This design was run with modified .lib files in place of the original ASAP7 PDK's. Gate delays, capacitances and power were changed (see the excerpt below), so these are not the results of the original ASAP7. The PDK's .lef, .gds and wire RC files are unchanged.

`config.mk`:
```
export PLATFORM = asap7
export DESIGN_NAME = cosim_ep_out_fifo_flat
export DESIGN_NICKNAME = d
export VERILOG_FILES = /design/src/rtl/cosim_ep_out_fifo_pkg.sv /design/src/rtl/cosim_ep_out_fifo_if.sv /design/src/rtl/cosim_ep_out_fifo_ram.sv /design/src/rtl/cosim_ep_out_fifo.sv /design/src/flat_wrapper.sv
export SDC_FILE = /design/constraint.sdc
export NUM_CORES = 1
export LEC_CHECK = 0
export BUFFER_PORTS_ARGS = -buffer_cell BUFx2_ASAP7_75t_R
export CAP_MARGIN = 5
export CORE_MARGIN = 1.5
export CORE_UTILIZATION = 40
export CORNER = TC
export CTS_CLUSTER_DIAMETER = 50
export DETAILED_ROUTE_END_ITERATION = 6
export GPL_ROUTABILITY_DRIVEN = 0
export SETUP_SLACK_MARGIN = 50.0
export SYNTH_ARGS = -nofsm -noshare
export SYNTH_HDL_FRONTEND = slang
export SYNTH_SLANG_ARGS = --single-unit
export TC_NLDM_LIB_FILES = /design/modified/asap7sc7p5t_AO_RVT_TT_nldm_211120.lib /design/modified/asap7sc7p5t_INVBUF_RVT_TT_nldm_220122.lib /design/modified/asap7sc7p5t_OA_RVT_TT_nldm_211120.lib /design/modified/asap7sc7p5t_SIMPLE_RVT_TT_nldm_211120.lib /design/modified/asap7sc7p5t_SEQ_RVT_TT_nldm_220123.lib
```
`constraint.sdc`:
```
# times in ps, capacitances in fF
create_clock -name clk -period 910 [get_ports clk]
set_clock_uncertainty 15 [all_clocks]
set_input_delay 136.5 -clock clk [delete_from_list [all_inputs] [get_ports clk]]
set_output_delay 136.5 -clock clk [all_outputs]
set_load 2 [all_outputs]
```
`src/rtl/cosim_ep_out_fifo_pkg.sv`:
```
// Shared helpers and types for the cosim endpoint FIFOs.
package cosim_fifo_pkg;

  typedef struct packed {
    logic [31:0] xfers;
    logic [7:0]  high_water;
  } cosim_fifo_stats_t;

  // Pointer width for a given entry count, never narrower than one bit.
  function automatic int clog2_min1(input int n);
    return (n <= 2) ? 1 : $clog2(n);
  endfunction

endpackage

```
`src/rtl/cosim_ep_out_fifo_if.sv`:
```
// Handshake bundle between cosim endpoint DataOut, the elastic FIFO and the DUT consumer.
// COSIM_EP_FIFO_STATS_EN adds the HighWater/XferCount statistics signals.
interface cosim_ep_out_fifo_if #(
  parameter int WIDTH = 32,
  parameter int DEPTH = 4
);
  localparam int CW = $clog2(DEPTH) + 1;

  logic             InValid;
  logic             InReady;
  logic [WIDTH-1:0] InData;
  logic             OutValid;
  logic             OutReady;
  logic [WIDTH-1:0] OutData;
  logic [CW-1:0]    Count;

`ifdef COSIM_EP_FIFO_STATS_EN
  logic [CW-1:0]    HighWater;
  logic [31:0]      XferCount;

  modport slave (
    input  InValid, InData, OutReady,
    output InReady, OutValid, OutData, Count, HighWater, XferCount
  );
  modport master (
    output InValid, InData, OutReady,
    input  InReady, OutValid, OutData, Count, HighWater, XferCount
  );
`else
  modport slave (
    input  InValid, InData, OutReady,
    output InReady, OutValid, OutData, Count
  );
  modport master (
    output InValid, InData, OutReady,
    input  InReady, OutValid, OutData, Count
  );
`endif

endinterface

```
`src/rtl/cosim_ep_out_fifo_ram.sv`:
```
// WIDTH x DEPTH register array: one synchronous write port, combinational read by address.
module cosim_fifo_ram #(
  parameter int WIDTH = 32,
  parameter int DEPTH = 4,
  parameter int AW    = 2
) (
  input  logic             clk,
  input  logic             we,
  input  logic [AW-1:0]    waddr,
  input  logic [WIDTH-1:0] wdata,
  input  logic [AW-1:0]    raddr,
  output logic [WIDTH-1:0] rdata
);

  logic [WIDTH-1:0] mem [DEPTH];

  // Contents are deliberately not reset; occupancy lives in the controller.
  always_ff @(posedge clk) begin
    if (we) mem[waddr] <= wdata;
  end

  assign rdata = mem[raddr];

endmodule

```
`src/rtl/cosim_ep_out_fifo.sv`:
```
// First-word-fall-through elastic FIFO between a cosim endpoint DataOut channel and the DUT.
// COSIM_EP_FIFO_STATS_EN adds HighWater (peak occupancy) and XferCount (pops since reset).
module cosim_ep_out_fifo
  import cosim_fifo_pkg::*;
#(
  parameter int WIDTH = 32,
  parameter int DEPTH = 4
) (
  input  logic                clk,
  input  logic                rstn,
  cosim_ep_out_fifo_if.slave  bus
);

  localparam int PW = clog2_min1(DEPTH);
  localparam int CW = $clog2(DEPTH) + 1;
  localparam logic [CW-1:0] FULL = CW'(DEPTH);

  logic [PW-1:0] wr_ptr;
  logic [PW-1:0] rd_ptr;
  logic [CW-1:0] count_q;
  logic          in_ready;
  logic          out_valid;
  logic          push;
  logic          pop;

  // Ready/valid derive only from the registered count, so there is no in->out comb path.
  assign in_ready  = (count_q != FULL);
  assign out_valid = (count_q != '0);
  assign push      = bus.InValid & in_ready;
  assign pop       = out_valid & bus.OutReady;

  assign bus.InReady  = in_ready;
  assign bus.OutValid = out_valid;
  assign bus.Count    = count_q;

  cosim_fifo_ram #(
    .WIDTH (WIDTH),
    .DEPTH (DEPTH),
    .AW    (PW)
  ) u_ram (
    .clk   (clk),
    .we    (push),
    .waddr (wr_ptr),
    .wdata (bus.InData),
    .raddr (rd_ptr),
    .rdata (bus.OutData)
  );

  always_ff @(posedge clk) begin
    if (!rstn) begin
      wr_ptr  <= '0;
      rd_ptr  <= '0;
      count_q <= '0;
    end else begin
      if (push) wr_ptr <= wr_ptr + PW'(1);
      if (pop)  rd_ptr <= rd_ptr + PW'(1);
      case ({push, pop})
        2'b10:   count_q <= count_q + CW'(1);
        2'b01:   count_q <= count_q - CW'(1);
        default: count_q <= count_q;
      endcase
    end
  end

`ifdef COSIM_EP_FIFO_STATS_EN
  logic [CW-1:0] high_water;
  logic [31:0]   xfer_count;

  // Peak tracks the registered count, so it lags a rise by one cycle.
  always_ff @(posedge clk) begin
    if (!rstn) begin
      high_water <= '0;
      xfer_count <= '0;
    end else begin
      if (count_q > high_water) high_water <= count_q;
      if (pop) xfer_count <= xfer_count + 32'd1;
    end
  end

  assign bus.HighWater = high_water;
  assign bus.XferCount = xfer_count;
`endif

`ifndef SYNTHESIS
  a_no_push_full: assert property (@(posedge clk) disable iff (!rstn)
    !(push && (count_q == FULL)));
  a_count_range: assert property (@(posedge clk) disable iff (!rstn)
    count_q <= FULL);
  a_head_stable: assert property (@(posedge clk) disable iff (!rstn)
    (out_valid && !bus.OutReady) |=> $stable(bus.OutData));
`endif

endmodule

```
`src/flat_wrapper.sv`:
```
// flat-port wrapper written by rule: the top's interface ports become plain ports
module cosim_ep_out_fifo_flat import cosim_fifo_pkg::*;
#(
  parameter int WIDTH = 32,
  parameter int DEPTH = 4
)
  (clk, rstn, bus_InValid, bus_InData, bus_OutReady, bus_InReady, bus_OutValid, bus_OutData, bus_Count);
  cosim_ep_out_fifo_if #(.WIDTH(WIDTH), .DEPTH(DEPTH)) bus_i ();
  input  logic clk;
  input  logic rstn;
  input wire logic [$bits(bus_i.InValid)-1:0] bus_InValid;
  input wire logic [$bits(bus_i.InData)-1:0] bus_InData;
  input wire logic [$bits(bus_i.OutReady)-1:0] bus_OutReady;
  output wire logic [$bits(bus_i.InReady)-1:0] bus_InReady;
  output wire logic [$bits(bus_i.OutValid)-1:0] bus_OutValid;
  output wire logic [$bits(bus_i.OutData)-1:0] bus_OutData;
  output wire logic [$bits(bus_i.Count)-1:0] bus_Count;
  assign bus_i.InValid = bus_InValid;
  assign bus_i.InData = bus_InData;
  assign bus_i.OutReady = bus_OutReady;
  assign bus_InReady = bus_i.InReady;
  assign bus_OutValid = bus_i.OutValid;
  assign bus_OutData = bus_i.OutData;
  assign bus_Count = bus_i.Count;
  cosim_ep_out_fifo #(.WIDTH(WIDTH), .DEPTH(DEPTH)) u_core (.clk(clk), .rstn(rstn), .bus(bus_i));
endmodule
```
`asap7_excerpts/config.mk`:
```
# From asap7/config.mk (excerpt)
# The design's config.mk overrides what is set with ?=.
export DONT_USE_CELLS          = *x1p*_ASAP7* *xp*_ASAP7*
export DONT_USE_CELLS          += SDF* ICG*
export IO_PLACER_H             ?= M4
export IO_PLACER_V             ?= M5
export PLACE_DENSITY ?= 0.60
export MIN_ROUTING_LAYER       ?= M2
export MIN_CLK_ROUTING_LAYER   ?= M4
export MAX_ROUTING_LAYER       ?= M7
```
`asap7_excerpts/tech.lef`:
```
# From asap7/lef/asap7_tech_1x_201209.lef (excerpt)
LAYER M2
  TYPE ROUTING ;
  DIRECTION HORIZONTAL ;
  WIDTH 0.018 ;
  PITCH 0.045 0.036 ;
END M2
LAYER M3
  TYPE ROUTING ;
  DIRECTION VERTICAL ;
  PITCH 0.036 ;
  WIDTH 0.018 ;
END M3
LAYER M4
  TYPE ROUTING ;
  DIRECTION HORIZONTAL ;
  PITCH 0.048 ;
  WIDTH 0.024 ;
END M4
LAYER M5
  TYPE ROUTING ;
  DIRECTION VERTICAL ;
  PITCH 0.048 ;
  WIDTH 0.024 ;
END M5
LAYER M6
  TYPE ROUTING ;
  DIRECTION HORIZONTAL ;
  PITCH 0.064 ;
  WIDTH 0.032 ;
END M6
LAYER M7
  TYPE ROUTING ;
  DIRECTION VERTICAL ;
  PITCH 0.064 ;
  WIDTH 0.032 ;
  TYPE ROUTING ;
  DIRECTION VERTICAL ;
END M7
# From asap7/lef/asap7sc7p5t_28_R_1x_220121a.lef (excerpt)
SITE asap7sc7p5t
  CLASS CORE ;
  SIZE 0.054 BY 0.270 ;
END asap7sc7p5t
```
`asap7_excerpts/setRC.tcl`:
```
# From asap7/setRC.tcl (excerpt)
# Resistance in kohm and capacitance in fF, per um of wire. Final timing uses extracted values instead.
set_layer_rc -layer M2 -resistance 4.62311E-02 -capacitance 1.84542E-01
set_layer_rc -layer M3 -resistance 3.63251E-02 -capacitance 1.53955E-01
set_layer_rc -layer M4 -resistance 2.03083E-02 -capacitance 1.89434E-01
set_layer_rc -layer M5 -resistance 1.93005E-02 -capacitance 1.71593E-01
set_layer_rc -layer M6 -resistance 1.18619E-02 -capacitance 1.76146E-01
set_layer_rc -layer M7 -resistance 1.25311E-02 -capacitance 1.47030E-01
set_wire_rc -signal -resistance 3.23151E-02 -capacitance 1.73323E-01
set_wire_rc -clock -resistance 5.13971E-02 -capacitance 1.44549E-01
```
`asap7_excerpts/modified/cells.lib`:
```
/* modified .lib (not the original values) */
/* Excerpt of the modified library that the flow read. It holds, for a selection of cell families,
   the type with the most total area after synthesis (run 1). Some cells of the worst setup path
   after layout (run 1) are included. Delay tables are given for some arcs of that path, cut to the
   rows and columns near its slews and loads. Of an arc's conditions, only those that set its delay
   on the path are kept. The other tables are samples, cut to their first index points. Units and
   nominal conditions, the same in each file, are given once. Other cells, attributes and tables are
   omitted. */
/* /design/modified/asap7sc7p5t_AO_RVT_TT_nldm_211120.lib (modified) */
library (asap7sc7p5t_AO_RVT_TT_nldm_211120) {
  delay_model : table_lookup;
  capacitive_load_unit (1,ff);
  leakage_power_unit : "1pW";
  time_unit : "1ps";
  voltage_unit : "1V";
  nom_voltage : 0.7;
  lu_table_template (delay_template_7x7_x1) {
    variable_1 : input_net_transition;
    variable_2 : total_output_net_capacitance;
  }
  power_lut_template (power_template_7x7_x1) {
    variable_1 : input_transition_time;
    variable_2 : total_output_net_capacitance;
  }
  cell (AO21x1_ASAP7_75t_R) {
    area : 0.08748;
    leakage_power () {
      value : 177.146;
    }
    pin (Y) {
      direction : output;
      function : "(A1 * A2) + (B)";
      timing () {
        related_pin : "A2";
        timing_sense : positive_unate;
        timing_type : combinational;
        cell_fall (delay_template_7x7_x1) {
          index_1 ("10, 20");
          index_2 ("0.72, 1.44, 2.88");
          values ( \
            "23.1658, 26.6087, 32.4524", \
            "26.606, 30.0395, 35.9874" \
          );
        }
      }
      timing () {
        related_pin : "B";
        timing_sense : positive_unate;
        timing_type : combinational;
        when : "(!A1 * A2)";
        cell_fall (delay_template_7x7_x1) {
          index_1 ("10, 20, 40, 80");
          index_2 ("0.72, 1.44");
          values ( \
            "25.1466, 28.6253", \
            "28.0638, 31.5194", \
            "32.9935, 36.5656", \
            "40.0699, 43.8076" \
          );
        }
      }
      internal_power () {
        related_pin : "B";
        when : "(!A1 * !A2)";
        rise_power (power_template_7x7_x1) {
          index_1 ("5, 10, 20");
          index_2 ("0.72, 1.44");
          values ( \
            "0.0626646, 0.0651781", \
            "0.0600854, 0.0624569", \
            "0.0575583, 0.059557" \
          );
        }
      }
    }
    pin (A1) {
      direction : input;
      capacitance : 0.611627;
    }
    pin (A2) {
      direction : input;
      capacitance : 0.627022;
    }
    pin (B) {
      direction : input;
      capacitance : 0.627811;
    }
  }
}
/* /design/modified/asap7sc7p5t_INVBUF_RVT_TT_nldm_220122.lib (modified) */
library (asap7sc7p5t_INVBUF_RVT_TT_nldm_211120) {
  lu_table_template (delay_template_7x7_x1) {
    variable_1 : input_net_transition;
    variable_2 : total_output_net_capacitance;
  }
  cell (BUFx2_ASAP7_75t_R) {
    area : 0.0729;
    leakage_power () {
      value : 181.447;
    }
    pin (Y) {
      direction : output;
      function : "A";
      timing () {
        related_pin : "A";
        timing_sense : positive_unate;
        timing_type : combinational;
        cell_fall (delay_template_7x7_x1) {
          index_1 ("10, 20");
          index_2 ("1.44, 2.88, 5.76");
          values ( \
            "26.2006, 30.1921, 37.0345", \
            "30.9846, 34.8648, 41.6202" \
          );
        }
      }
    }
    pin (A) {
      direction : input;
      capacitance : 0.544965;
    }
  }
  cell (BUFx6f_ASAP7_75t_R) {
    area : 0.1458;
    pin (Y) {
      direction : output;
      function : "A";
      timing () {
        related_pin : "A";
        timing_sense : positive_unate;
        timing_type : combinational;
        cell_rise (delay_template_7x7_x1) {
          index_1 ("160, 320");
          index_2 ("46.08, 92.16");
          values ( \
            "92.7446, 132.873", \
            "108.889, 148.846" \
          );
        }
      }
    }
    pin (A) {
      direction : input;
      capacitance : 1.22693;
    }
  }
  cell (INVx1_ASAP7_75t_R) {
    area : 0.04374;
    leakage_power () {
      value : 62.9253;
    }
    pin (Y) {
      direction : output;
      function : "!A";
      timing () {
        related_pin : "A";
        timing_sense : negative_unate;
        timing_type : combinational;
        cell_rise (delay_template_7x7_x1) {
          index_1 ("5, 10, 20");
          index_2 ("0.72, 1.44");
          values ( \
            "5.52572, 7.873", \
            "6.95949, 9.29272", \
            "9.27456, 12.2149" \
          );
        }
      }
    }
    pin (A) {
      direction : input;
      capacitance : 0.694319;
    }
  }
}
/* /design/modified/asap7sc7p5t_OA_RVT_TT_nldm_211120.lib (modified) */
library (asap7sc7p5t_OA_RVT_TT_nldm_211120) {
  lu_table_template (delay_template_7x7_x1) {
    variable_1 : input_net_transition;
    variable_2 : total_output_net_capacitance;
  }
  cell (OA211x2_ASAP7_75t_R) {
    area : 0.11664;
    leakage_power () {
      value : 229.747;
    }
    pin (Y) {
      direction : output;
      function : "(A1 * B * C) + (A2 * B * C)";
      timing () {
        related_pin : "A1";
        timing_sense : positive_unate;
        timing_type : combinational;
        cell_rise (delay_template_7x7_x1) {
          index_1 ("5, 10");
          index_2 ("1.44, 2.88");
          values ( \
            "24.2258, 28.0812", \
            "25.5233, 29.3835" \
          );
        }
      }
    }
    pin (A1) {
      direction : input;
      capacitance : 0.507616;
    }
    pin (A2) {
      direction : input;
      capacitance : 0.537584;
    }
    pin (B) {
      direction : input;
      capacitance : 0.409564;
    }
    pin (C) {
      direction : input;
      capacitance : 0.420632;
    }
  }
}
/* /design/modified/asap7sc7p5t_SIMPLE_RVT_TT_nldm_211120.lib (modified) */
library (asap7sc7p5t_SIMPLE_RVT_TT_nldm_211120) {
  lu_table_template (delay_template_7x7_x1) {
    variable_1 : input_net_transition;
    variable_2 : total_output_net_capacitance;
  }
  power_lut_template (power_template_7x7_x1) {
    variable_1 : input_transition_time;
    variable_2 : total_output_net_capacitance;
  }
  cell (AND3x1_ASAP7_75t_R) {
    area : 0.08748;
    leakage_power () {
      value : 101.768;
    }
    pin (Y) {
      direction : output;
      function : "(A * B * C)";
      timing () {
        related_pin : "A";
        timing_sense : positive_unate;
        timing_type : combinational;
        cell_rise (delay_template_7x7_x1) {
          index_1 ("5, 10, 20");
          index_2 ("0.72, 1.44");
          values ( \
            "23.2174, 27.2267", \
            "24.5909, 28.6504", \
            "27.629, 31.5718" \
          );
        }
      }
    }
    pin (A) {
      direction : input;
      capacitance : 0.743091;
    }
    pin (B) {
      direction : input;
      capacitance : 0.696799;
    }
    pin (C) {
      direction : input;
      capacitance : 0.695885;
    }
  }
  cell (NAND2x1_ASAP7_75t_R) {
    area : 0.08748;
    leakage_power () {
      value : 111.307;
    }
    pin (Y) {
      direction : output;
      function : "(!A) + (!B)";
      timing () {
        related_pin : "A";
        timing_sense : negative_unate;
        timing_type : combinational;
        cell_rise (delay_template_7x7_x1) {
          index_1 ("5, 10, 20");
          index_2 ("0.72, 1.44, 2.88");
          values ( \
            "11.311, 14.542, 20.8439", \
            "13.1808, 16.5179, 22.7987", \
            "17.1683, 20.4424, 26.801" \
          );
        }
      }
    }
    pin (A) {
      direction : input;
      capacitance : 1.16842;
    }
    pin (B) {
      direction : input;
      capacitance : 1.16859;
    }
  }
  cell (NOR2x1_ASAP7_75t_R) {
    area : 0.08748;
    leakage_power () {
      value : 71.3946;
    }
    pin (Y) {
      direction : output;
      function : "(!A * !B)";
      timing () {
        related_pin : "B";
        timing_sense : negative_unate;
        timing_type : combinational;
        cell_fall (delay_template_7x7_x1) {
          index_1 ("80, 160, 320");
          index_2 ("0.72, 1.44");
          values ( \
            "23.6204, 30.3738", \
            "31.561, 40.7761", \
            "42.5479, 55.0886" \
          );
        }
      }
      internal_power () {
        related_pin : "B";
        rise_power (power_template_7x7_x1) {
          index_1 ("5, 10");
          index_2 ("0.72, 1.44");
          values ( \
            "0.116321, 0.118601", \
            "0.112633, 0.116141" \
          );
        }
      }
    }
    pin (A) {
      direction : input;
      capacitance : 1.35184;
    }
    pin (B) {
      direction : input;
      capacitance : 1.37319;
    }
  }
  cell (OR3x1_ASAP7_75t_R) {
    area : 0.08748;
    leakage_power () {
      value : 90.8836;
    }
    pin (Y) {
      direction : output;
      function : "(A) + (B) + (C)";
      timing () {
        related_pin : "A";
        timing_sense : positive_unate;
        timing_type : combinational;
        cell_rise (delay_template_7x7_x1) {
          index_1 ("5, 10, 20");
          index_2 ("0.72, 1.44, 2.88");
          values ( \
            "17.1631, 21.1108, 28.6131", \
            "19.3247, 23.265, 30.7791", \
            "23.0335, 26.9833, 34.5057" \
          );
        }
      }
    }
    pin (A) {
      direction : input;
      capacitance : 0.875433;
    }
    pin (B) {
      direction : input;
      capacitance : 0.818532;
    }
    pin (C) {
      direction : input;
      capacitance : 0.818955;
    }
  }
  cell (XOR2x2_ASAP7_75t_R) {
    area : 0.16038;
    leakage_power () {
      value : 251.26;
    }
    pin (Y) {
      direction : output;
      function : "(A * !B) + (!A * B)";
      timing () {
        related_pin : "A";
        timing_sense : positive_unate;
        timing_type : combinational;
        when : "!B";
        cell_rise (delay_template_7x7_x1) {
          index_1 ("5, 10");
          index_2 ("1.44, 2.88, 5.76");
          values ( \
            "26.205, 30.6492, 38.2659", \
            "27.5773, 32.0185, 39.635" \
          );
        }
      }
    }
    pin (A) {
      direction : input;
      capacitance : 0.985296;
    }
    pin (B) {
      direction : input;
      capacitance : 1.04007;
    }
  }
}
/* /design/modified/asap7sc7p5t_SEQ_RVT_TT_nldm_220123.lib (modified) */
library (asap7sc7p5t_SEQ_RVT_TT_nldm_220123) {
  lu_table_template (delay_template_7x7) {
    variable_1 : input_net_transition;
    variable_2 : total_output_net_capacitance;
  }
  power_lut_template (passive_power_template_7x1) {
    variable_1 : input_transition_time;
  }
  cell (DFFHQNx1_ASAP7_75t_R) {
    area : 0.2916;
    leakage_power () {
      value : 335.416;
    }
    pin (QN) {
      direction : output;
      function : "IQN";
    }
    pin (CLK) {
      direction : input;
      capacitance : 0.541199;
      internal_power () {
        when : "(!D * !QN)";
        fall_power (passive_power_template_7x1) {
          index_1 ("5, 10, 20");
          values ( \
            "0.327087, 0.325131, 0.321768" \
          );
        }
      }
    }
    pin (D) {
      direction : input;
      capacitance : 0.637057;
    }
    ff (IQN,IQNN) {
      clocked_on : "CLK";
      next_state : "!D";
    }
  }
  cell (DFFHQNx3_ASAP7_75t_R) {
    area : 0.32076;
    pin (QN) {
      direction : output;
      function : "IQN";
      timing () {
        related_pin : "CLK";
        timing_sense : non_unate;
        timing_type : rising_edge;
        cell_rise (delay_template_7x7) {
          index_1 ("20, 40");
          index_2 ("23.04, 46.08, 92.16");
          values ( \
            "122.564, 159.762, 230.131", \
            "128.766, 165.965, 236.335" \
          );
        }
      }
    }
    pin (CLK) {
      direction : input;
      capacitance : 0.541799;
    }
    pin (D) {
      direction : input;
      capacitance : 0.636895;
    }
    ff (IQN,IQNN) {
      clocked_on : "CLK";
      next_state : "!D";
    }
  }
}
```
(results with the modified .lib)
## Word level (Yosys, flattened, before mapping)

Memory sizes are Yosys's and may differ from the RTL's. A register that Yosys moved wholly into a read port is not among the register bits.
Cells that the tools add are included.

- Eq/ne operators: 3
- Add/subtract/negate cells: 4
- Mux-type cells: 5
- Bitwise operators: 2
- Reduce and logical (&&, ||, !) cells: 2

Operators with widths:

| operator | count |
|---|---|
| one-hot mux 3 bit (2 select lines) | 1 |
| adder 2 x 1 -> 2 bit, second input constant | 2 |
| two-way mux 2 bit | 2 |
| adder 3 x 1 -> 3 bit, second input constant | 1 |
| inequality test 3 bit, second input constant | 1 |
| nonzero test 3 bit | 1 |
| subtractor 3 x 1 -> 3 bit, second input constant | 1 |
| bitwise AND 1 bit | 2 |
| equality test 2 x 1 -> 1 bit, second input constant | 1 |
| equality test 2 bit, second input constant | 1 |
| two-way mux 1 bit | 2 |
| nonzero test 2 bit | 1 |

- Register bits after elaboration: 7
- Memories kept: 1
- RAM bits: 128
- Output and inout port bits: 37

Memories:

| name | words | bits a word | read ports | clocked after memory_dff | wr ports | RTL line | RTL |
|---|---|---|---|---|---|---|---|
| u_core.u_ram.mem | 4 | 32 | 1 | 1 | 1 | cosim_ep_out_fifo_ram.sv:15 | `logic [WIDTH-1:0] mem [DEPTH];` |

## Longest topological paths before layout

Gate-level depths: netlist (run 1).

- Word-level depth: 4
- Mapped depth: 8
- Depth with buffers taken out: 4

## Cells and area by module

Synthesis (run 1) repeated with hierarchy kept, for this count alone.

- Cell total of the unflattened synthesis: 764
- Area total of the unflattened synthesis: 94.333 sq um

By module, submodules not included:

| module | sequential area each (sq um) | area each (sq um) | cells an instance | times used |
|---|---|---|---|---|
| cosim_fifo_ram | 37.325 | 87.888 | 713 | 1 |
| cosim_ep_out_fifo | 2.041 | 6.444 | 51 | 1 |

## Worst setup path before layout (run 1)

OpenSTA, ideal clock, no wires.

- Kind: reg2out
- Start: reg (tool-made name)
- End: out bus_OutData[0]
- Setup slack: 513.7 ps
- Buffers on the path: 2
- Arrival time: 244.8 ps
- Cell stages (with the launch flop): 6
- Cells stage by stage: DFFHQNx1 BUFx2 BUFx2 NOR2x1 AO21x1 AO21x1

RTL lines:

| element | RTL line | RTL |
|---|---|---|
| to (decl) | flat_wrapper.sv:16 | `output wire logic [$bits(bus_i.OutData)-1:0] bus_OutData;` |

## Use of the excerpt's cells after synthesis (run 1)

Instances and area:

| library cell | count | area (sq um) |
|---|---|---|
| DFFHQNx1 | 137 | 39.949 |
| AO21x1 | 188 | 16.446 |
| NOR2x1 | 130 | 11.372 |
| INVx1 | 106 | 4.636 |
| OA211x2 | 36 | 4.199 |
| AND3x1 | 39 | 3.412 |
| NAND2x1 | 32 | 2.799 |
| BUFx2 | 29 | 2.114 |
| BUFx6f | 10 | 1.458 |
| OR3x1 | 5 | 0.437 |
| XOR2x2 | 2 | 0.321 |
| other types (12) | 37 | 4.345 |
| all cells | 751 | 91.490 |

## Worst setup path after layout (run 1), arc by arc

Loads are pin plus wire capacitance. Wire resistance can move a delay away from a plain table lookup.

- Kind: reg2out
- Clock arrival at the launching flip-flop: 114.1 ps

Arcs:

| library cell | timing arc | transitions | wire delay to the input (ps) | input transition (ps) | load capacitance (fF) | cell delay (ps) |
|---|---|---|---|---|---|---|
| DFFHQNx3 | CLK to QN | rise to rise | 0.0 | 21.2 | 54.29 | 160.1 |
| BUFx6f | A to Y | rise to rise | 22.0 | 228.0 | 56.89 | 88.1 |
| NOR2x1 | B to Y | rise to fall | 39.2 | 175.3 | 0.71 | 32.5 |
| AO21x1 | B to Y | fall to fall | 0.0 | 37.4 | 0.77 | 32.6 |
| AO21x1 | A2 to Y | fall to fall | 0.1 | 15.8 | 0.97 | 26.3 |
| BUFx2 | A to Y | fall to fall | 0.2 | 15.6 | 2.29 | 31.1 |

- Arrival time: 546.5 ps
- Required time: 758.5 ps
- Setup slack: 212.0 ps

(results with the modified .lib)
==> results of run 1 <==
## final timing paths
| kind | startpoint | slack, ps | endpoint | cells after the start |
|---|---|---|---|---|
| setup / recovery | flop | 212 | bus_OutData[25] | 5 |
| hold / removal | rstn | 37 | u_core.bus.Count[2] | 2 |
| setup reg to reg | u_core.wr_ptr[1] | 391 | u_core.u_ram.mem[0][25] | 4 |
| hold reg to reg | u_core.rd_ptr[0] | 63 | flop | 2 |
## synth_stat cells
cell	n	area share (%)
BUFx6f	10	1.6
OA211x2	36	4.6
XNOR2x2	1	0.18
XOR2x2	2	0.35
AOI22x1	1	0.16
AND3x1	39	3.7
NAND2x1	32	3.1
NAND2x2	2	0.32
OR2x2	1	0.096
AO21x2	5	0.56
OA21x2	2	0.22
NOR2x1	130	12
INVx1	106	5.1
AND2x2	3	0.29
AO21x1	188	18
BUFx12f	3	0.86
AOI21x1	2	0.25
BUFx4f	3	0.38
OR3x1	5	0.48
OAI21x1	3	0.38
BUFx2	29	2.3
DFFHQNx1	137	44
BUFx3	11	1.1
## report_power, final
part	switching [mW]	internal, mW	leakage [nW]
clock network	0.0839	0.0682	8.45
logic	0.0764	0.0615	54.1
registers	0.0576	0.160	46.0
## state kept, by name (all words and copies together) (netlist names), named ones only
register,cells
u_core.bus.Count,3
u_core.u_ram.mem,128
u_core.rd_ptr,2
u_core.wr_ptr,2
## critical path, delay by kind of cell, from the launching register on
| kind | cells | cell delay [ps] |
|---|---|---|
| buffers and inverters | 2 | 119 |
| DFF | 1 | 160 |
| and+or+nand+nor | 1 | 33 |
| AOI/OAI and AO/OA | 2 | 59 |
## layout make-up
| class | count | area, sq um |
|---|---|---|
| clock buffer | 17 | 3.37 |
| clock inverter | 15 | 1.25 |
| fill | 1151 | 124 |
| inverter | 106 | 4.64 |
| multi-input combinational | 452 | 41.2 |
| sequential | 137 | 40.0 |
| tap | 110 | 3.21 |
| timing repair buffer | 78 | 5.83 |
## per-layer routing
metal / vias to the layer above / share of wire (%) / global-route usage, %
M7: - / 0 / 0
M6: 0 / 0 / 0
M5: 0 / 2.8 / 1.82
M4: 56 / 6.9 / 2.38
M3: 236 / 45 / 11.9
M2: 3178 / 45 / 15.3
M1: 2502 / - / -
## logic make-up (layout without fill, tap and decap cells)
logic type / count (synthesis) / count (layout) / synth area share (%)
and+or+nand+nor: 212 / 212 / 20.4
buffers and inverters: 162 / 216 / 11.3
DFF: 137 / 137 / 43.7
AOI/OAI and AO/OA: 237 / 237 / 24.1
xor gates and xnor gates: 3 / 3 / 0.526
==> run summary, run 1 <==
Clock root cell - BUFx4
Synth Register Bits - 137
Max Fclk - 1430 MHz
Antenna diode count - 0
Clock sinks - 137
Pwr dens - 5100 mW/mm^2
Synthesized area - 91.5 sq um
Post-synthesis sequential area ratio - 43.7%
Slew @ Worst Pin - 243 ps
Critical-path cell list - BUFx6f -> NOR2x1 -> AO21x1 -> AO21x1 -> BUFx2
Pwr Total - 0.508 mW
First drt pass iteration count - 3
Wl on M2 - 766 microns
Largest net degree at the start of global routing - 55
Placed Instances - 883
Pre-CTS setup slack - 352 ps
Req. time, crit path - 759 ps
Clock transition at path regs - 22 ps
Routed wl M3 - 759 microns
HPWL Detailed - 1080 microns
Via/cell ratio - 6.53
Routed Antenna Nets - 0
Worst Setup End Kind - output port
CP Data Arrival Time - 546 ps
First-pass GRT wire length - 2730 microns
Crit share post-route - 76.7%
Final setup vio count - 0
Gr usage total - 6.39%
I/O pins - 73
Mapped Cells - 751
Grt total ovfl - 0
Via count - 5972
Most common cell after layout, fill and taps aside - AO21x1
Hold slack - 37.1 ps
Max_slew headroom - 24.0%
Hold crit path type - in -> reg
RSZ-0062 raised after global routing - false
Post-Route WL - 1690 microns
Critical path class - reg -> out
Distinct cells, synth - 23
CTS tree - done
DIE AREA - 328 sq um
Die X - 18.1 microns
Drt wl/cell - 1.85 microns
Height of the chip - 18.1 microns
Crit Path Max Fanout - 54
Core Area - 224 sq um
Pleak - 109 nW
Final setup TNS - 0 ps
PostCTS Resize Cnt - 0
Synth warnings - 1
Status - complete, no violations
Post-CTS Hold Buffers - 0
Skew-Pair Late Insertion Delay - 115 ps
Fin area - 99.5 sq um
Synth Net Count - 787
Peak per-stage delay on the critical path - 160 ps
Initial Util - 40.9%
WL M4 - 117 microns
Fin. Hold Viols - 0
Cell repeated most along the worst path - AO21x1
DR iter-0 viols - 151
Drt drc - 0
Vias in the first global route - 5653
Number of port buffers - 72
Max-slew violations - 0
Area Growth Syn to Fin - 8.78%
Most frequent cells in the layout - AO21x1 (188), DFFHQNx1 (135), NOR2x1 (130)
H-tree depth - 4
Num CTS Buffers - 17
Max VDD drop - 0.00123 V
Nets - 828
Avg Inst Size Synth - 0.122 sq um
Critical Path Source Type - flop
Min Tclk post-route - 698 ps
Crit path max-delay cell type - DFFHQNx3
Maximum buffer depth of the clock tree - 2
Layout Utilization - 44.5%
Max Cap Viol - 0
Setup bufs post-CTS - 0
Final WS setup - 212 ps
Share of cells above drive strength 1 - 20.4%
Dpl cell area - 94.9 sq um
Final Non-Filler Cells - 915
Core Rows - 55
Note: power is estimated with default switching activity, not from simulation.
==> run 2, diff against run 1 <==
--- a/config.mk
+++ b/config.mk
@@ -5,6 +5,7 @@
 export SDC_FILE = /design/constraint.sdc
 export NUM_CORES = 1
 export LEC_CHECK = 0
+export ABC_AREA = 1
 export BUFFER_PORTS_ARGS = -buffer_cell BUFx2_ASAP7_75t_R
 export CAP_MARGIN = 5
 export CORE_MARGIN = 1.5
==> constraint.sdc (replaced) <==
# times in ps, capacitances in fF
create_clock -name clk -period 568 [get_ports clk]
set_clock_uncertainty 15 [all_clocks]
set_input_delay 85.2 -clock clk [delete_from_list [all_inputs] [get_ports clk]]
set_output_delay 85.2 -clock clk [all_outputs]
set_load 2 [all_outputs]
(results with the modified .lib)
==> run 2 against run 1 <==
Against the previous run: worst hold slack worse by 31 ps; sequential share of layout area is 0.17 points higher; combinational power is 130% higher; synthesized cell count is 13% lower; count of clock-buffer cells in the layout is 2 higher; via count is 2.7% lower; register-to-register slack worse by 220 ps; utilization is 1.6 points higher; final area is 0.50% lower; largest cell class unchanged; highest routed layer unchanged.
==> run summary, run 2 <==
Hold crit path type - in -> reg
Min Tclk post-route - 494 ps
Slew @ Worst Pin - 182 ps
CP Data Arrival Time - 394 ps
Avg Inst Size Synth - 0.134 sq um
Synth Net Count - 687
Die X - 17.8 microns
Crit share post-route - 86.9%
Pre-CTS setup slack - 184 ps
Clock transition at path regs - 22 ps
Max Fclk - 2030 MHz
Max-slew violations - 0
Area contributors post-synth - DFFHQNx1 (46%), NAND2x1 (17%), OA21x2 (15%)
Via/cell ratio - 6.78
Max_slew headroom - 43.0%
CTS tree - done
Antenna diode count - 0
Top post-synthesis cells by count - NAND2x1 (165), DFFHQNx1 (137), OA21x2 (132), AO21x1 (129), BUFx2 (31)
Req. time, crit path - 468 ps
Routed wl M3 - 811 microns
Area Growth Syn to Fin - 13.3%
Final setup vio count - 0
Skew-Pair Late Insertion Delay - 116 ps
Crit Path Max Fanout - 36
Num CTS Buffers - 17
Max VDD drop - 0.00208 V
Synth area leader - DFFHQNx1
Final WS setup - 74.2 ps
Mapped Cells - 651
WL M4 - 116 microns
Routed Antenna Nets - 0
Core Rows - 54
Synthesized area - 87.4 sq um
DR iter-0 viols - 59
Maximum buffer depth of the clock tree - 2
Number of port buffers - 72
Final Non-Filler Cells - 857
Pwr dens - 9110 mW/mm^2
Max Cap Viol - 0
Share of cells above drive strength 1 - 37.8%
Pwr Total - 0.902 mW
RSZ-0062 raised after global routing - false
Synth Register Bits - 137
Most frequent cells in the layout - NAND2x1 (165), DFFHQNx1 (136), OA21x2 (132)
Nets - 772
Core Area - 215 sq um
Largest Register - u_core.u_ram.mem
Wl on M2 - 680 microns
Clock sinks - 137
Gr usage total - 6.50%
DIE AREA - 316 sq um
Grt total ovfl - 0
Post-synthesis sequential area ratio - 45.7%
Largest net degree at the start of global routing - 66
HPWL Detailed - 992 microns
Synth warnings - 1
Distinct cells, synth - 18
Most common cell after layout, fill and taps aside - NAND2x1
Most numerous cell in the Yosys netlist - NAND2x1
Top_reg_cell synth - DFFHQNx1
Status - complete, no violations
Drt wl/cell - 1.94 microns
Via count - 5808
Final setup TNS - 0 ps
Drt drc - 0
Largest register FFs - 128
Placed Instances - 789
First drt pass iteration count - 4
Fill cell count - 1093
Initial Util - 40.7%
Worst Setup End Kind - output port
H-tree depth - 4
Vias in the first global route - 5749
Fin. Hold Viols - 0
First-pass GRT wire length - 2720 microns
Post-Route WL - 1660 microns
Clock root cell - BUFx4
Critical path class - reg -> out
Critical Path Source Type - flop
Async set-reset flop share out of synthesis - 0%
Height of the chip - 17.8 microns
Pleak - 118 nW
Top-area cell type share of the netlist area - 45.7%
I/O pins - 73
## run 2: path summary, 6_finish.rpt
path | cells past startpoint | slack [ps] | start | to
setup / recovery | 5 | 74 | flop | bus_OutData[20]
hold / removal | 3 | 6 | bus_InData[4] | u_core.u_ram.mem[2][4]
setup reg to reg | 6 | 171 | u_core.bus.Count[0] | u_core.u_ram.mem[3][19]
hold reg to reg | 2 | 57 | u_core.u_ram.mem[3][21] | u_core.u_ram.mem[3][21]
## run 2: cell type report
cell class / count / area (sq um) / share of cell area (%)
repair buffers: 115 / 8.75 / 8.83
clock buffers: 19 / 3.60 / 3.64
multi-input cells: 452 / 42.0 / 42.4
inverters: 13 / 0.612 / 0.618
flip-flops and latches: 137 / 40.0 / 40.4
well taps: 108 / 3.15 / 3.18
clock inverters: 13 / 0.933 / 0.942
## run 2: cell families after synthesis
| group | Yosys count | share of synthesized area (%) |
|---|---|---|
| and+or+nand+nor | 180 | 18.3 |
| AOI/OAI and AO/OA | 272 | 29.8 |
| buffers and inverters | 62 | 6.21 |
| DFF | 137 | 45.7 |
## run 2: layer usage
metal  global-route usage, %  part of all wire [%]  vias up
M1                         -                     -     2355
M3                      13.1                    49      209
M2                      14.1                    41     3182
M4                      2.41                   7.0       62
M5                      2.05                   3.4        0
M7                         0                     0        -
M6                         0                     0        0
## run 2: metrics by stage
| step | hold slack (ps) | area [sq um] | util (%) |
|---|---|---|---|
| after floorplan | 55.8 | 87.4 | - |
| after global placement | 57.3 | 91.8 | 42.7 |
| after detailed placement | 57.2 | 91.8 | 42.7 |
| after CTS | 5.36 | 99.0 | 46.0 |
| after global routing | 1.34 | 99.0 | 46.1 |
| final | 6.33 | 99.0 | 46.1 |
## run 2: timing repair
item / CTS / global route
hold buffers: 36 / 0
endpoints found under the hold margin: 133 / 0
setup buffers: 0 / 0
gates resized for setup: 0 / 4
setup endpoints to repair: 0 / 18
## run 2: power breakdown
part / total [mW] / internal (mW) / switching [mW]
Combinational: 0.323 / 0.155 / 0.168
Sequential: 0.341 / 0.263 / 0.0782
Clock: 0.238 / 0.112 / 0.126
## run 2: worst max-delay path, cell delays in order, from the launching register on
cell and delay, ps:
DFFHQNx2 82, BUFx4f 59, AO21x1 42, AO21x1 30, NAND2x1 17, BUFx2 30
==> run 3, diff against run 2 <==
--- a/config.mk
+++ b/config.mk
@@ -5,7 +5,6 @@
 export SDC_FILE = /design/constraint.sdc
 export NUM_CORES = 1
 export LEC_CHECK = 0
-export ABC_AREA = 1
 export BUFFER_PORTS_ARGS = -buffer_cell BUFx2_ASAP7_75t_R
 export CAP_MARGIN = 5
 export CORE_MARGIN = 1.5
(results with the modified .lib)
==> run 3 against run 2 <==
Against the previous run: clock power grew 3%; setup slack lost 2.1 ps; count of clock-buffer cells in the layout shrank 1; maximum frequency shrank 0.43%; power shrank 9.2%; die area grew 3.9%; final cell count grew 12%; non-clock buffer count grew 5; largest cell class unchanged.
==> run summary, run 3 (same netlist as run 1, synthesis figures left out) <==
Hold crit path type - in -> reg
Die X - 18.1 microns
Largest register FFs - 128
Status - complete, no violations
Largest net degree at the start of global routing - 49
H-tree depth - 4
Skew-Pair Late Insertion Delay - 114 ps
Clock sinks - 137
Via count - 6142
Height of the chip - 18.1 microns
Reg area - 40.0 sq um
Most common cell after layout, fill and taps aside - AO21x1
First-pass GRT wire length - 2800 microns
Most frequent cells in the layout - AO21x1 (188), DFFHQNx1 (135), NOR2x1 (130)
Number of port buffers - 72
Grt total ovfl - 0
DR iter-0 viols - 126
Min Tclk post-route - 496 ps
I/O pins - 73
Pleak - 116 nW
Slew @ Worst Pin - 174 ps
CP Data Arrival Time - 396 ps
HPWL Detailed - 1100 microns
Core Area - 224 sq um
Max Cap Viol - 0
DIE AREA - 328 sq um
Max Fclk - 2020 MHz
Crit Path Max Fanout - 32
Worst Setup End Kind - output port
Crit path max-delay family - flip-flops
Max VDD drop - 0.00292 V
Peak per-stage delay on the critical path - 104 ps
Clock root cell - BUFx4
Initial Util - 40.9%
Max-slew violations - 0
Fin. Hold Viols - 0
Routed Antenna Nets - 0
Clock transition at path regs - 22 ps
CTS tree - done
Critical path class - reg -> out
Antenna diode count - 0
Drt drc - 0
Num CTS Buffers - 17
Crit path max-delay cell type - DFFHQNx3
First drt pass iteration count - 4
Largest Register - u_core.u_ram.mem
Hold slack - 6.63 ps
Crit share post-route - 87.3%
Share of cells above drive strength 1 - 24.3%
Area of the multi-input gates - 41.2 sq um
Core Rows - 55
RSZ-0062 raised after global routing - false
Area Growth Syn to Fin - 13.0%
Maximum buffer depth of the clock tree - 2
Pwr dens - 7930 mW/mm^2
Fill cell count - 1147
Critical-path cell list - BUFx6f -> OA211x2 -> AO21x1 -> BUFx2
Max_slew headroom - 45.7%
Via/cell ratio - 6.42
Final setup TNS - 0 ps
Critical Path Source Type - flop
Nets - 870
WP buf/inv - 2
Drt wl/cell - 1.79 microns
Post-Route WL - 1710 microns
Pre-CTS setup slack - 148 ps
Final WS setup - 72.1 ps
Vias in the first global route - 6024
Req. time, crit path - 468 ps
Final setup vio count - 0
Gr usage total - 6.54%
## run 3: cell types whose count changed in the layout (fill, tap and decap cells not counted), moves of 5 or more
cell,before,now
AND3x1,3,39
AO21x1,129,188
AO21x2,0,5
BUFx6f,4,9
INVx1,11,106
NAND2x1,165,32
NOR2x1,4,130
OA211x2,0,36
OA21x2,132,2
## run 3: timing repair
| action | 4_1_cts | 5_1_grt |
|---|---|---|
| hold buffers | 33 | 0 |
| resized for setup | 0 | 0 |
| hold endpoints to repair | 118 | 0 |
| setup buffers | 3 | 0 |
| endpoints found under the setup margin | 27 | 0 |
## run 3: tightest hold or removal path: stages
cell,delay [ps]
BUFx2,27
OA21x2,22
OAI21x1,8
AOI21x1,10
## run 3: path summary, 6_finish.rpt
kind | to | cells past startpoint | slack [ps] | startpoint
hold reg to reg | flop | 2 | 57 | u_core.rd_ptr[0]
setup reg to reg | u_core.u_ram.mem[1][17] | 4 | 150 | u_core.bus.Count[0]
hold / removal | u_core.bus.Count[0] | 4 | 7 | bus_InValid
setup / recovery | bus_OutData[6] | 4 | 72 | flop
## run 3: power breakdown
| group | internal, mW | leakage [nW] | switching, mW |
|---|---|---|---|
| Clock | 0.110 | 8.50 | 0.135 |
| Sequential | 0.257 | 46.0 | 0.0902 |
| Combinational | 0.102 | 61.4 | 0.125 |
| Total | 0.469 | 116 | 0.351 |
## run 3: area by class of cell
cell class | instances | area share (%)
well taps | 110 | 3.10
repair buffers | 120 | 9.18
multi-input cells | 452 | 39.9
inverters | 106 | 4.48
flip-flops and latches | 137 | 38.7
clock inverters | 14 | 1.37
clock buffers | 18 | 3.33
## run 3: stage by stage
step | util [%] | instances | total power, mW | area, sq um
after floorplan | - | 751 | 0.536 | 91.5
after global placement | 42.8 | 889 | 0.573 | 95.8
after detailed placement | 42.8 | 889 | 0.577 | 95.8
after CTS | 46.2 | 957 | 0.825 | 103
after global routing | 46.2 | 957 | 0.856 | 103
final | 46.2 | 957 | 0.820 | 103
## run 3: per-layer routing
layer  share of wire, %  wire length, microns  global-route usage [%]
M2                   43                   730                    14.7
M3                   48                   814                    13.1
M4                  7.1                   122                    2.42
M5                  2.6                    44                    1.71
M6                    0                     0                       0
M7                    0                     0                       0
